$ cat config.mk
export PLATFORM = ihp-sg13g2
export DESIGN_NAME = fetch_unit
export DESIGN_NICKNAME = d
export VERILOG_FILES = /design/src/rtl/fetch_unit.sv
export SDC_FILE = /design/constraint.sdc
export NUM_CORES = 1
export LEC_CHECK = 0
export BUFFER_PORTS_ARGS = -buffer_cell sg13g2_buf_2
export CAP_MARGIN = 20
export CORE_MARGIN = 35
export CORE_UTILIZATION = 25
export CTS_CLUSTER_DIAMETER = 200
export CTS_CLUSTER_SIZE = 7
export DETAILED_ROUTE_END_ITERATION = 6
export GPL_ROUTABILITY_DRIVEN = 1
export GPL_TIMING_DRIVEN = 0
export PLACE_DENSITY_LB_ADDON = 0.15
export SKIP_LAST_GASP = 1
export SYNTH_ARGS = -nofsm -noshare
export SYNTH_HDL_FRONTEND = slang
export SYNTH_SLANG_ARGS = --single-unit
$ cat constraint.sdc
create_clock -name clk -period 1.4 [get_ports clk]
set_input_delay 0.07 -clock clk [delete_from_list [all_inputs] [get_ports clk]]
set_output_delay 0.07 -clock clk [all_outputs]
set_load 0.005 [all_outputs]
$ cat src/rtl/fetch_unit.sv
// Instruction fetch stage: owns the PC, issues credit-limited word fetches and buffers responses for decode.
// Optional FETCH_PERF_CNT_EN adds delivered-word and stall-cycle counters.
module fetch_unit #(
    parameter logic [31:0] RESET_PC   = 32'h0000_0000,
    parameter int          FIFO_DEPTH = 2
) (
    input  logic        clk,
    input  logic        rst_n,
    output logic        imem_req_valid,
    input  logic        imem_req_ready,
    output logic [31:0] imem_req_addr,
    input  logic        imem_rsp_valid,
    input  logic [31:0] imem_rsp_data,
    input  logic        redirect_valid,
    input  logic [31:0] redirect_pc,
    output logic        instr_valid,
    input  logic        instr_ready,
    output logic [31:0] instr,
    output logic [31:0] instr_pc,
    output logic        misalign_err
`ifdef FETCH_PERF_CNT_EN
    ,
    output logic [31:0] perf_fetch_cnt,
    output logic [31:0] perf_stall_cnt
`endif
);

    localparam int          PW  = $clog2(FIFO_DEPTH);
    localparam int          CW  = 3;
    localparam logic [31:0] NOP = 32'h0000_0013;

    logic [31:0]   pc_q, pc_d;
    logic [31:0]   resp_pc_q, resp_pc_d;
    logic [CW-1:0] out_q, out_d;
    logic [CW-1:0] drop_q, drop_d;
    logic [CW-1:0] cnt_q, cnt_d;
    logic [PW-1:0] rd_q, rd_d;
    logic [PW-1:0] wr_q, wr_d;
    logic          mis_q, mis_d;
    logic [31:0]   fifo_instr_q [FIFO_DEPTH];
    logic [31:0]   fifo_pc_q    [FIFO_DEPTH];

    logic          credit;
    logic          accept;
    logic          push;
    logic          pop;
    logic [31:0]   redirect_aligned;

    assign redirect_aligned = {redirect_pc[31:2], 2'b00};
    assign credit           = ({1'b0, cnt_q} + {1'b0, out_q}) < 4'(FIFO_DEPTH);
    // Gated by rst_n so no request is ever shown while reset is asserted.
    assign imem_req_valid   = rst_n && !redirect_valid && credit;
    assign imem_req_addr    = pc_q;
    assign accept           = imem_req_valid && imem_req_ready;
    assign push             = imem_rsp_valid && (drop_q == '0) && !redirect_valid;
    assign instr_valid      = (cnt_q != '0);
    assign pop              = instr_valid && instr_ready && !redirect_valid;
    assign instr            = instr_valid ? fifo_instr_q[rd_q] : NOP;
    assign instr_pc         = instr_valid ? fifo_pc_q[rd_q] : 32'h0;
    assign misalign_err     = mis_q;

    always_comb begin
        pc_d      = pc_q;
        resp_pc_d = resp_pc_q;
        out_d     = out_q + CW'(accept) - CW'(imem_rsp_valid);
        drop_d    = drop_q;
        cnt_d     = cnt_q + CW'(push) - CW'(pop);
        rd_d      = pop  ? rd_q + PW'(1) : rd_q;
        wr_d      = push ? wr_q + PW'(1) : wr_q;
        mis_d     = mis_q;
        if (accept) begin
            pc_d = pc_q + 32'd4;
        end
        if (push) begin
            resp_pc_d = resp_pc_q + 32'd4;
        end
        if (imem_rsp_valid && (drop_q != '0)) begin
            drop_d = drop_q - CW'(1);
        end
        if (redirect_valid) begin
            pc_d      = redirect_aligned;
            resp_pc_d = redirect_aligned;
            cnt_d     = '0;
            rd_d      = '0;
            wr_d      = '0;
            // Every request still in flight belongs to the old path; earlier drops are a subset of them.
            drop_d    = out_q - CW'(imem_rsp_valid);
            mis_d     = mis_q | (redirect_pc[1:0] != 2'b00);
        end
    end

    always_ff @(posedge clk or negedge rst_n) begin
        if (!rst_n) begin
            pc_q      <= RESET_PC;
            resp_pc_q <= RESET_PC;
            out_q     <= '0;
            drop_q    <= '0;
            cnt_q     <= '0;
            rd_q      <= '0;
            wr_q      <= '0;
            mis_q     <= 1'b0;
        end else begin
            pc_q      <= pc_d;
            resp_pc_q <= resp_pc_d;
            out_q     <= out_d;
            drop_q    <= drop_d;
            cnt_q     <= cnt_d;
            rd_q      <= rd_d;
            wr_q      <= wr_d;
            mis_q     <= mis_d;
        end
    end

    // Storage needs no reset: entries are only read while the count marks them valid.
    always_ff @(posedge clk) begin
        if (push) begin
            fifo_instr_q[wr_q] <= imem_rsp_data;
            fifo_pc_q[wr_q]    <= resp_pc_q;
        end
    end

`ifdef FETCH_PERF_CNT_EN
    logic [31:0] fetch_cnt_q, stall_cnt_q;

    always_ff @(posedge clk or negedge rst_n) begin
        if (!rst_n) begin
            fetch_cnt_q <= '0;
            stall_cnt_q <= '0;
        end else begin
            fetch_cnt_q <= fetch_cnt_q + 32'(pop);
            stall_cnt_q <= stall_cnt_q + 32'(!instr_valid && !redirect_valid);
        end
    end

    assign perf_fetch_cnt = fetch_cnt_q;
    assign perf_stall_cnt = stall_cnt_q;
`endif

endmodule
-- Word-level counts from Yosys, hierarchy flattened
Memories as Yosys holds them, arrays and structs flattened.
Cells that the tools add are included.
- register bits after elaboration: 76
- output and inout bits: 99
- bits of input ports: 70
- memories kept: 2
- bits in writable memories: 128
- memories (memory ; depth ; width ; read ports ; clocked after memory_dff ; write ports ; line ; text):
    fifo_instr_q ; 2 ; 32 ; 1 ; 0 ; 1 ; 40 ; logic [31:0] fifo_instr_q [FIFO_DEPTH];
    fifo_pc_q ; 2 ; 32 ; 1 ; 0 ; 1 ; 41 ; logic [31:0] fifo_pc_q [FIFO_DEPTH];
- magnitude comparators: 1
- mux-type cells: 15
- $add $sub $neg: 11
- reduce and logical (&&, ||, !) cells: 17
- bitwise logic cells: 1
- operator list (kind ; count):
    $mux 32 ; 6
    $add 32x3->32 const B ; 2
    $reduce_bool 2->1 ; 5
    $mux 3 ; 3
    $sub 3x1->3 ; 3
    $logic_and 1x1->1 ; 8
    $add 3x1->3 ; 2
    $mux 1 ; 6
    $reduce_bool 3->1 ; 2
    $add 3x3->4 ; 1
    $lt 4x2->1 const B ; 1
    $logic_not 3->1 ; 1
    $sub 3x1->3 const B ; 1
    $add 1x1->1 const B ; 2
    $logic_not 1->1 ; 1
    $or 1x1->1 ; 1

-- Logic depth before layout (Yosys ltp)
Gate-level depths: netlist of run 1.
- depth in word-level cells: 6
- mapped depth: 10

-- Worst setup path after synthesis of run 1
No wires, ideal clock.
- path type: register to register
- from: register resp_pc_q[5]
- to: register resp_pc_q[28]
- slack: 0.021 ns
- setup time: 0.128 ns
- period minus slack after synthesis: 1.379 ns
- stages on the path, launching flop included: 8
- arrival: 1.250 ns
- required time: 1.272 ns
- path through: dfrbpq_1 > buf_8 > nand4_1 > or3_2 > nor4_2 > nand4_1 > xor2_1 > o21ai_1
- cells in the longest elaborated chain, start to end: 3
- RTL lines (element ; line ; text):
    start: declaration ; 33 ; logic [31:0] resp_pc_q, resp_pc_d;
    start signal: assignment ; 104 ; resp_pc_q <= resp_pc_d;
    $add 32x3->32 ; 75 ; resp_pc_d = resp_pc_q + 32'd4;
    $mux 32 ; 74 ; if (push) begin
    $mux 32 ; 80 ; if (redirect_valid) begin
No other way between the ends. The select of a mux whose other input is x is not followed.
A chain may end at the register's enable or synchronous reset.

-- Worst setup path after layout of run 1
- from: register pc_q[14] (netlist: imem_req_addr[14])
- to: register pc_q[30] (netlist: imem_req_addr[30])
- cells in the longest elaborated chain, start to end: 3
- RTL lines (element ; line ; text):
    start: declaration ; 32 ; logic [31:0] pc_q, pc_d;
    start signal: assignment ; 103 ; pc_q <= pc_d;
    $add 32x3->32 ; 72 ; pc_d = pc_q + 32'd4;
    $mux 32 ; 71 ; if (accept) begin
    $mux 32 ; 80 ;
No other way between the ends. The select of a mux whose other input is x is not followed.

==> results of run 1 <==
-- registers in the layout (all words and copies together), names as in the netlist --
name and flops:
imem_req_addr 30, fifo_pc_q 60, drop_q 3, misalign_err 1
cnt_q 3, rd_q 1, resp_pc_q 30, fifo_instr_q 64
wr_q 1, out_q 3
-- worst reg2reg max path: stages, from the launching register on --
cell      delay [ps]
dfrbpq_2         190
buf_8             70
and4_1           140
nand4_1          100
buf_2            110
nor4_2           140
buf_4            150
nand4_1          140
or2_1            140
nand3_1           40
-- final cells by class --
type	instances	area share, %
Buffer	72	4.229
Clock buffer	49	6.034
Clock inverter	4	0.08735
Inverter	18	0.4003
Multi-Input combinational cell	640	29.63
Sequential cell	196	38.66
Tie cell	128	3.727
Timing Repair Buffer	356	17.23
-- layer usage --
metal,vias up,share of wire (%),track usage [%]
Metal5,-,0,0
Metal3,95,46,9.399
Metal4,0,1.1,0
Metal2,3666,53,13.36
Metal1,4290,-,-
-- placed cells by master (no fill, tap or decap), drive strengths merged, types with 7 or more instances in the layout --
cell and n:
nand3 33, dfrbpq 196, dlygate4sd3 67, nor2 31, mux2 129, and3 7
nor2b 8, a221oi 7, inv 22, nand4 20, nand2 110, a21oi 82
nor3 9, tiehi 124, buf 409, and2 14, xnor2 15, xor2 26
o21ai 47, nand2b 67
-- cells in the mapped netlist, types with 2 or more instances --
library cell    n  share of area (%)
dfrbpq_1      196                 54
mux2_1        127                 13
nand2_1       110                4.5
a21oi_1        82                4.2
nand2b_1       67                3.4
buf_1          61                2.5
o21ai_1        47                2.4
nand3_1        33                1.7
nor2_1         31                1.3
xor2_1         26                2.1
nand4_1        20                1.2
inv_1          18               0.55
xnor2_1        15                1.2
and2_1         14               0.72
buf_2           9               0.46
buf_8           8                1.1
nor3_1          8               0.41
a221oi_1        7               0.57
and3_1          7               0.50
nor2b_1         7               0.36
a21o_1          6               0.43
a22oi_1         6               0.37
and4_1          5               0.41
buf_4           5               0.41
nand3b_1        5               0.36
nor4_1          4               0.25
or3_1           4               0.29
mux2_2          2               0.23
nor4_2          2               0.25
or2_1           2               0.10
-- per-stage QoR --
stage	power [uW]	utilization [%]	setup WS (ps)	hold slack [ps]
5_1_grt	22280	35.94	-66.20	39.81
4_1_cts	20870	34.76	-43.45	18.57
3_3_place_gp	14510	28.96	-1089	233.6
3_5_place_dp	14690	29.57	-1206	239.6
6_report	21250	35.94	45.00	66.44
2_1_floorplan	12990	-	21.31	167.0
-- final timing paths --
kind	endpoint
min in group asynchronous	out_q[0]
worst max register to register	imem_req_addr[30]
worst max-delay path	imem_req_addr[30]
worst min register to register	misalign_err
worst min-delay path	imem_req_addr[7]
max in group asynchronous	resp_pc_q[20]
-- logic make-up (layout without fill, tap and decap cells) --
family | Yosys count | after routing | synth area share [%]
buffers and inverters | 102 | 499 | 5.073
xor gates and xnor gates | 41 | 41 | 3.362
AOI/OAI and AO/OA | 148 | 148 | 7.983
DFF | 196 | 196 | 54.24
muxes | 129 | 129 | 13.24
other | 2 | 128 | 0.08199
and+or+nand+nor | 322 | 322 | 16.02
-- power groups by stage --
stage	Combinational (uW)	Clock, uW	Sequential, uW
after floorplan	2370	0	10600
after global placement	3710	0	10800
after detailed placement	3860	0	10800
after CTS	4730	5350	10800
after global routing	5760	5570	10900
final	5230	5230	10800
-- what timing repair did --
action / CTS / global route
setup buffers: 31 / 39
pin swaps: 18 / 32
setup endpoints to repair: 225 / 209
gates resized for setup: 154 / 81
hold buffers: 67 / 0
endpoints found under the hold margin: 138 / 0
==> impl_metrics.env, run 1 <==
export IMPL_ys_ff_latch=196
export IMPL_cp_depth=9
export IMPL_multi_input_area_um2=7386
export IMPL_rr_startpoint="imem_req_addr[14]"
export IMPL_cts_buffer_depth=3
export IMPL_num_vias=8051
export IMPL_cts_sinks=196
export IMPL_final_hold_viol_count=0
export IMPL_fmax_mhz=738.0
export IMPL_p_sw_uw=4580
export IMPL_dp_cells=1286
export IMPL_min_path_type="in2reg"
export IMPL_io_pins=169
export IMPL_worstRegToRegCells=9
export IMPL_path_clk_slew_ps=30
export IMPL_grt_pass1_wl_um=69250
export IMPL_ant_nets=0
export IMPL_core_um2=69360
export IMPL_cp_slowest_cell="dfrbpq_2"
export IMPL_ys_warnings_count=1
export IMPL_setup_violations_final=0
export IMPL_htreeDepth=5
export IMPL_antenna_found_initial=0
export IMPL_critical_path_most_common_cell="nand4_1"
export IMPL_portBuffers=162
export IMPL_required_ps=1660
export IMPL_drtIter0Drc=275
export IMPL_grtUsageTotal_pct=5.600
export IMPL_initial_core_util_pct=25.52
export IMPL_yosysSeqAreaShare_pct=54.24
export IMPL_critPathBufInv=3
export IMPL_grt_start_max_net_pins=17
export IMPL_die_area_um2=113000
export IMPL_cp_start_kind="register"
export IMPL_finalCritPeriodShare_pct=96.79
export IMPL_worstHoldStart="imem_req_ready"
export IMPL_final_area_um2=24930
export IMPL_antenna_cells=0
export IMPL_die_w_um=336.1
export IMPL_core_rowCount=69
export IMPL_end_kind="register"
export IMPL_overflow=0
export IMPL_insertion_delay_ps=380
export IMPL_tns_ps=0
export IMPL_wl_per_cell_um=33.84
export IMPL_rsz0062_at_grt="true"
export IMPL_syn_cell_area_um2=17700
export IMPL_cp_startpoint="imem_req_addr[14]"
export IMPL_drc_errors=0
export IMPL_violations="fanout limit"
export IMPL_hpwl_um=38060
export IMPL_wl_metal2_um=26340
export IMPL_layout_drive_gt1_share_pct=25.77
export IMPL_cp_cell_sequence="buf_8, and4_1, nand4_1, buf_2, nor4_2, buf_4, nand4_1, or2_1, nand3_1"
export IMPL_netlist_instances=940
export IMPL_power_frac_clock_pct=24.6
export IMPL_r2r_slack_ps=40
export IMPL_cts_made_buffers=49
export IMPL_internal_power_uw=16670
export IMPL_dr_wl_metal4_um=549
export IMPL_p_leak_uw=2.948
export IMPL_sw_frac_of_total_pct=21.55
export IMPL_finalNonFillerCells=1463
export IMPL_setup_worst_path_class="reg2reg"
export IMPL_tap_cells=0
export IMPL_status="finished with violations"
export IMPL_cap_violations=0
export IMPL_die_h_um=336.1
export IMPL_viasPerCell=5.503
export IMPL_wl_metal3_um=22630
export IMPL_gp_congestion=0.5220
export IMPL_dr_pass1_iters=4
export IMPL_fin_crit_ps=1355
export IMPL_critPathMaxFanout=6
export IMPL_drt_wl_total_um=49510
export IMPL_path_delay_family="simple AND/OR/NAND/NOR gates"
export IMPL_power_density_nw_per_um2=852.7
export IMPL_drv_fanout=1
export IMPL_slowest_delay_ps=190
export IMPL_slew_viol_final=0
export IMPL_synth_ff_type="dfrbpq_1"
export IMPL_synth_area_per_cell_um2=18.83
export IMPL_placed_cell_area_um2=20510
export IMPL_hold_depth=4
export IMPL_grt_pass1_vias=8658
export IMPL_tritoncts="built"
export IMPL_register_area_um2=9636
export IMPL_seq_power_share_pct=50.8
export IMPL_synth_cell_type_count=36
export IMPL_synthToLayoutAreaGrowth_pct=40.80
export IMPL_crit_arrival_ps=1610
export IMPL_maxSlewHeadroom_pct=87.48
export IMPL_fin_skew_ps=9.032
export IMPL_ir_drop_uv=14200
export IMPL_pwr_share_comb_pct=24.6
export IMPL_worst_pin_slew_ps=314.0
export IMPL_layout_nets=1531
export IMPL_n_fill_cell=4448
export IMPL_root_buffer="buf_8"
Power figures use the tool's default switching activity.
==> inputs of run 2 (changes only) <==
CORE_UTILIZATION = 45   (was 25)
RECOVER_POWER = 100   (was not set)
==> run 2 against run 1 <==
  * The run ends with fanout limit, setup timing unresolved
  * Wire length shrank 14%
  * Core utilization increased by 26 points
  * Combinational power shrank 20%
  * Count of clock-buffer cells in the layout unchanged
  * Critical endpoint is now resp_pc_q[22]
  * Fmax shrank 8.2%
  * Worst hold slack got worse by 23 ps
==> impl_metrics.env, run 2 (synthesized netlist as in run 1, its figures left out) <==
export IMPL_drv_fanout=1
export IMPL_grt_pass1_vias=8495
export IMPL_cp_start_kind="register"
export IMPL_drc_errors=0
export IMPL_crit_arrival_ps=1710
export IMPL_ir_drop_uv=14040
export IMPL_violations="fanout limit, setup timing"
export IMPL_drt_wl_total_um=42610
export IMPL_cp_slowest_cell="or3_2"
export IMPL_worst_pin_slew_ps=288.5
export IMPL_rsz0062_at_grt="true"
export IMPL_root_buffer="buf_8"
export IMPL_core_um2=38220
export IMPL_htreeDepth=5
export IMPL_placed_cell_area_um2=20520
export IMPL_p_leak_uw=1.079
export IMPL_min_path_type="in2reg"
export IMPL_layout_nets=1496
export IMPL_critical_path_most_common_cell="buf_1"
export IMPL_path_clk_slew_ps=30
export IMPL_layout_commonest_cell="dfrbpq_1"
export IMPL_grtUsageTotal_pct=7.500
export IMPL_end_kind="register"
export IMPL_portBuffers=162
export IMPL_initial_core_util_pct=46.32
export IMPL_overflow=0
export IMPL_slew_viol_final=0
export IMPL_fin_ws_ps=-75.36
export IMPL_cp_cell_sequence="buf_8, nand4_1, or3_2, buf_1, nor3_2, buf_1, nand3_1, xor2_1, o21ai_1"
export IMPL_die_area_um2=72010
export IMPL_power_density_nw_per_um2=844.4
export IMPL_fin_crit_ps=1475
export IMPL_insertion_delay_ps=380
export IMPL_tritoncts="built"
export IMPL_status="finished with violations"
export IMPL_grt_start_max_net_pins=17
export IMPL_fin_skew_ps=19.22
export IMPL_most_common_layout_cells="dfrbpq_1 (186), buf_2 (148), buf_1 (132)"
export IMPL_num_vias=8042
export IMPL_layout_drive_gt1_share_pct=19.54
export IMPL_finalCritPeriodShare_pct=105.4
export IMPL_final_area_um2=23790
export IMPL_fmax_mhz=677.8
export IMPL_core_rowCount=51
export IMPL_slowest_delay_ps=240
export IMPL_critPathMaxFanout=6
export IMPL_synthToLayoutAreaGrowth_pct=34.41
export IMPL_regMostFlops="fifo_instr_q"
export IMPL_antenna_cells=0
export IMPL_drtIter0Drc=368
export IMPL_largest_reg_flops=64
export IMPL_ant_nets=0
export IMPL_wl_per_cell_um=29.84
export IMPL_hpwl_um=32550
export IMPL_dr_pass1_iters=5
export IMPL_tap_cells=0
export IMPL_tns_ps=-274.2
export IMPL_cts_sinks=196
export IMPL_gp_congestion=0.5259
export IMPL_power_uw=20090
export IMPL_cap_violations=0
export IMPL_setup_violations_final=9
export IMPL_maxSlewHeadroom_pct=88.49
export IMPL_final_hold_viol_count=0
export IMPL_cts_buffer_depth=3
export IMPL_viasPerCell=5.632
export IMPL_required_ps=1640
export IMPL_die_w_um=268.3
export IMPL_grt_pass1_wl_um=62010
export IMPL_cts_made_buffers=49
export IMPL_antenna_found_initial=0
export IMPL_die_h_um=268.3
export IMPL_reg_top3="fifo_instr_q x64, fifo_pc_q x60"
export IMPL_setup_worst_path_class="reg2reg"
export IMPL_io_pins=169
run 2: cell types whose count changed in the layout (fill, tap and decap cells not counted), sizes merged:
cell  change
buf      -35
run 2: what timing repair did:
action,CTS,global route
setup buffers,14,18
gates resized for setup,84,40
endpoints found under the setup margin,203,168
pin swaps,7,15
hold buffers,67,0
hold endpoints to repair,134,0
run 2: path summary, 6_finish.rpt:
kind	startpoint	endpoint	slack [ps]	depth (start not counted)
hold reg to reg	misalign_err	misalign_err	290	1
setup reg to reg	resp_pc_q[5]	resp_pc_q[22]	-80	9
hold / removal	imem_req_ready	imem_req_addr[20]	40	4
setup / recovery	resp_pc_q[5]	resp_pc_q[22]	-80	9
min in group asynchronous	rst_n	resp_pc_q[9]	220	2
max in group asynchronous	rst_n	resp_pc_q[15]	680	4
run 2: through the flow:
stage / hold WS (ps) / instances / setup WS [ps] / utilization, %
floorplan: 167.0 / 1066 / 21.31 / -
global placement: 233.4 / 1228 / -980.8 / 52.56
detailed placement: 236.9 / 1287 / -988.7 / 53.68
CTS: 22.54 / 1412 / -7.800 / 61.68
global route: 43.29 / 1428 / -165.1 / 62.26
finish: 43.37 / 1428 / -75.36 / 62.26
run 2: area by class of cell:
cell class,count,area [um^2]
Fill cell,1931,14420
Timing Repair Buffer,318,3495
Clock buffer,49,1504
Clock inverter,4,21.77
Multi-Input combinational cell,640,7287
Tie cell,128,929.0
Sequential cell,196,9620
Inverter,18,97.98
Buffer,75,840.1
run 2: power breakdown:
group / internal [uW] / switching, uW
clock: 3400 / 1710
combinational: 2370 / 1810
sequential: 10100 / 691
run 2: per-layer routing:
| layer | track usage, % | up-vias | routed length [um] |
|---|---|---|---|
| Metal5 | 0 | - | 13 |
| Metal4 | 0.2042 | 3 | 1182 |
| Metal3 | 12.67 | 167 | 19710 |
| Metal2 | 17.60 | 3662 | 21710 |
| Metal1 | - | 4210 | - |
run 2: worst max-delay path: cells and delay by family, from the launching register on:
family | cells | cell delay (ps)
xor gates and xnor gates | 1 | 130
and+or+nand+nor | 4 | 650
buffers and inverters | 3 | 280
AOI/OAI and AO/OA | 1 | 90
DFF | 1 | 190
==> inputs of run 3 (changes only) <==
PLACE_DENSITY = 0.75   (was not set)
PLACE_DENSITY_LB_ADDON = not set   (was 0.15)
==> run 3 against run 2 <==
  * The flow finishes with violations (fanout limit)
  * Clock skew fell by 12 ps
  * Cell count rose by 0.91%
  * Setup slack improved by 76 ps
  * Sequential share of layout area fell by 0.19 points
  * Final area rose by 0.72%
  * Die area did not move
  * Wire length rose by 5.6%
  * Fmax rose by 5.4%
  * Power rose by 1.3%
  * Critical endpoint is now resp_pc_q[31]
  * Largest power group unchanged
==> impl_metrics.env, run 3 (synthesized netlist as in run 1, its figures left out) <==
export IMPL_status="finished with violations"
export IMPL_violations="fanout limit"
export IMPL_cp_start_kind="register"
export IMPL_viasPerCell=5.820
export IMPL_path_clk_slew_ps=30
export IMPL_internal_power_uw=15960
export IMPL_required_ps=1630
export IMPL_cp_slowest_cell="or3_2"
export IMPL_ir_drop_uv=27130
export IMPL_grt_pass1_wl_um=64430
export IMPL_multi_input_area_um2=7299
export IMPL_min_path_type="in2async"
export IMPL_die_w_um=268.3
export IMPL_final_hold_viol_count=0
export IMPL_register_area_um2=9644
export IMPL_dr_pass1_iters=5
export IMPL_reg_top3="fifo_instr_q x64, fifo_pc_q x60"
export IMPL_fin_ws_ps=0.3522
export IMPL_wl_per_cell_um=31.22
export IMPL_cap_violations=0
export IMPL_fin_skew_ps=6.802
export IMPL_seq_power_share_pct=53.3
export IMPL_critical_path_most_common_cell="nand4_1"
export IMPL_p_sw_uw=4392
export IMPL_core_rowCount=51
export IMPL_end_kind="register"
export IMPL_synthToLayoutAreaGrowth_pct=35.37
export IMPL_setup_worst_path_end="resp_pc_q[31]"
export IMPL_drt_wl_total_um=44990
export IMPL_regMostFlops="fifo_instr_q"
export IMPL_ant_nets=0
export IMPL_portBuffers=162
export IMPL_cts_made_buffers=49
export IMPL_die_area_um2=72010
export IMPL_initial_core_util_pct=46.32
export IMPL_r2r_slack_ps=0.4
export IMPL_power_uw=20360
export IMPL_finalCritPeriodShare_pct=99.97
export IMPL_fmax_mhz=714.5
export IMPL_num_vias=8386
export IMPL_grt_start_max_net_pins=17
export IMPL_cts_buffer_depth=3
export IMPL_setup_worst_path_class="reg2reg"
export IMPL_rsz0062_at_grt="true"
export IMPL_antenna_cells=0
export IMPL_cts_sinks=196
export IMPL_grtUsageTotal_pct=7.836
export IMPL_pwr_share_comb_pct=21.4
export IMPL_slew_viol_final=0
export IMPL_largest_reg_flops=64
export IMPL_gp_congestion=0.5433
export IMPL_holdWs_ps=60.17
export IMPL_io_pins=169
export IMPL_grt_pass1_vias=8451
export IMPL_layout_commonest_cell="dfrbpq_1"
export IMPL_cp_cell_sequence="nand4_1, or3_2, nor4_2, buf_8, nand4_1, xor2_1, o21ai_1"
export IMPL_core_um2=38220
export IMPL_worst_r2r_endpoint="resp_pc_q[31]"
export IMPL_wl_metal2_um=23540
export IMPL_cp_startpoint="resp_pc_q[7]"
export IMPL_overflow=0
export IMPL_sw_frac_of_total_pct=21.57
export IMPL_crit_arrival_ps=1630
export IMPL_most_common_layout_cells="dfrbpq_1 (173), buf_2 (164), buf_1 (130)"
export IMPL_power_density_nw_per_um2=849.4
export IMPL_slowest_delay_ps=250
export IMPL_die_h_um=268.3
export IMPL_htreeDepth=5
export IMPL_root_buffer="buf_8"
export IMPL_worst_pin_slew_ps=299.9
export IMPL_rr_startpoint="resp_pc_q[7]"
export IMPL_layout_drive_gt1_share_pct=21.58
export IMPL_pre_cts_ws_ps=-1066
export IMPL_drc_errors=0
export IMPL_worstRegToRegCells=7
export IMPL_hpwl_um=33360
export IMPL_n_fill_cell=1847
export IMPL_insertion_delay_ps=370
export IMPL_maxSlewHeadroom_pct=88.04
export IMPL_dr_wl_metal4_um=1788
export IMPL_tritoncts="built"
export IMPL_drv_fanout=1
export IMPL_layout_nets=1509
export IMPL_antenna_found_initial=0
export IMPL_power_frac_clock_pct=25.2
export IMPL_setup_violations_final=0
export IMPL_critPathMaxFanout=7
export IMPL_wl_metal3_um=19660
export IMPL_tap_cells=0
export IMPL_p_leak_uw=1.087
export IMPL_drtIter0Drc=417
export IMPL_fin_crit_ps=1400
-- run 3: layout make-up --
type / count / share of cell area, %
inverter: 18 / 0.4088
clock inverter: 4 / 0.09085
multi-input combinational: 640 / 30.46
tie: 128 / 3.876
sequential: 196 / 40.24
buffer: 72 / 3.437
timing repair buffer: 334 / 15.21
clock buffer: 49 / 6.277
-- run 3: routing by layer --
| layer | part of all wire, % | vias up | global-route usage (%) |
|---|---|---|---|
| Metal1 | - | 4257 | - |
| Metal2 | 52 | 3864 | 19.28 |
| Metal3 | 44 | 263 | 12.60 |
| Metal4 | 4.0 | 2 | 0.1167 |
| Metal5 | 0.0044 | - | 0 |
-- run 3: power by group through the flow --
stage                     clock network, uW  logic, uW  registers [uW]
after floorplan                           0       2370           10600
after global placement                    0       3490           10800
after detailed placement                  0       3710           10900
after CTS                              5150       4130           10800
after global routing                   5390       4770           11000
final                                  5130       4360           10900
-- run 3: what timing repair did --
item	in CTS	in global routing
hold buffers	67	0
setup buffers	11	37
cloned	0	0
resized for setup	84	75
pin swaps	8	25
setup endpoints to repair	220	200
hold endpoints to repair	136	0
-- run 3: how the worst min path moves through the flow --
stage               depth (start not counted)                end      startpoint
floorplan                                   0           cnt_q[0]           rst_n
global placement                            2          drop_q[0]  imem_rsp_valid
detailed placement                          2          drop_q[0]  imem_rsp_valid
CTS                                         2   imem_req_addr[4]           rst_n
global route                                2  imem_req_addr[13]           rst_n
finish                                      2   imem_req_addr[6]           rst_n
-- run 3: metrics by stage --
| step | TNS [ps] | util [%] | area [um^2] | instances |
|---|---|---|---|---|
| 2_1_floorplan | 0 | - | 18620 | 1066 |
| 3_3_place_gp | -39270 | 52.56 | 20090 | 1228 |
| 3_5_place_dp | -53290 | 53.66 | 20510 | 1286 |
| 4_1_cts | -87.01 | 61.51 | 23510 | 1409 |
| 5_1_grt | -988.3 | 62.71 | 23960 | 1441 |
| 6_report | 0 | 62.71 | 23960 | 1441 |
-- run 3: worst max-delay path, delay by kind of cell (launching register included) --
family | cells | cell delay [ps]
AO/OA/AOI/OAI | 1 | 100
XOR/XNOR | 1 | 140
buffers and inverters | 1 | 130
flip-flops | 1 | 200
AND/OR/NAND/NOR | 4 | 700
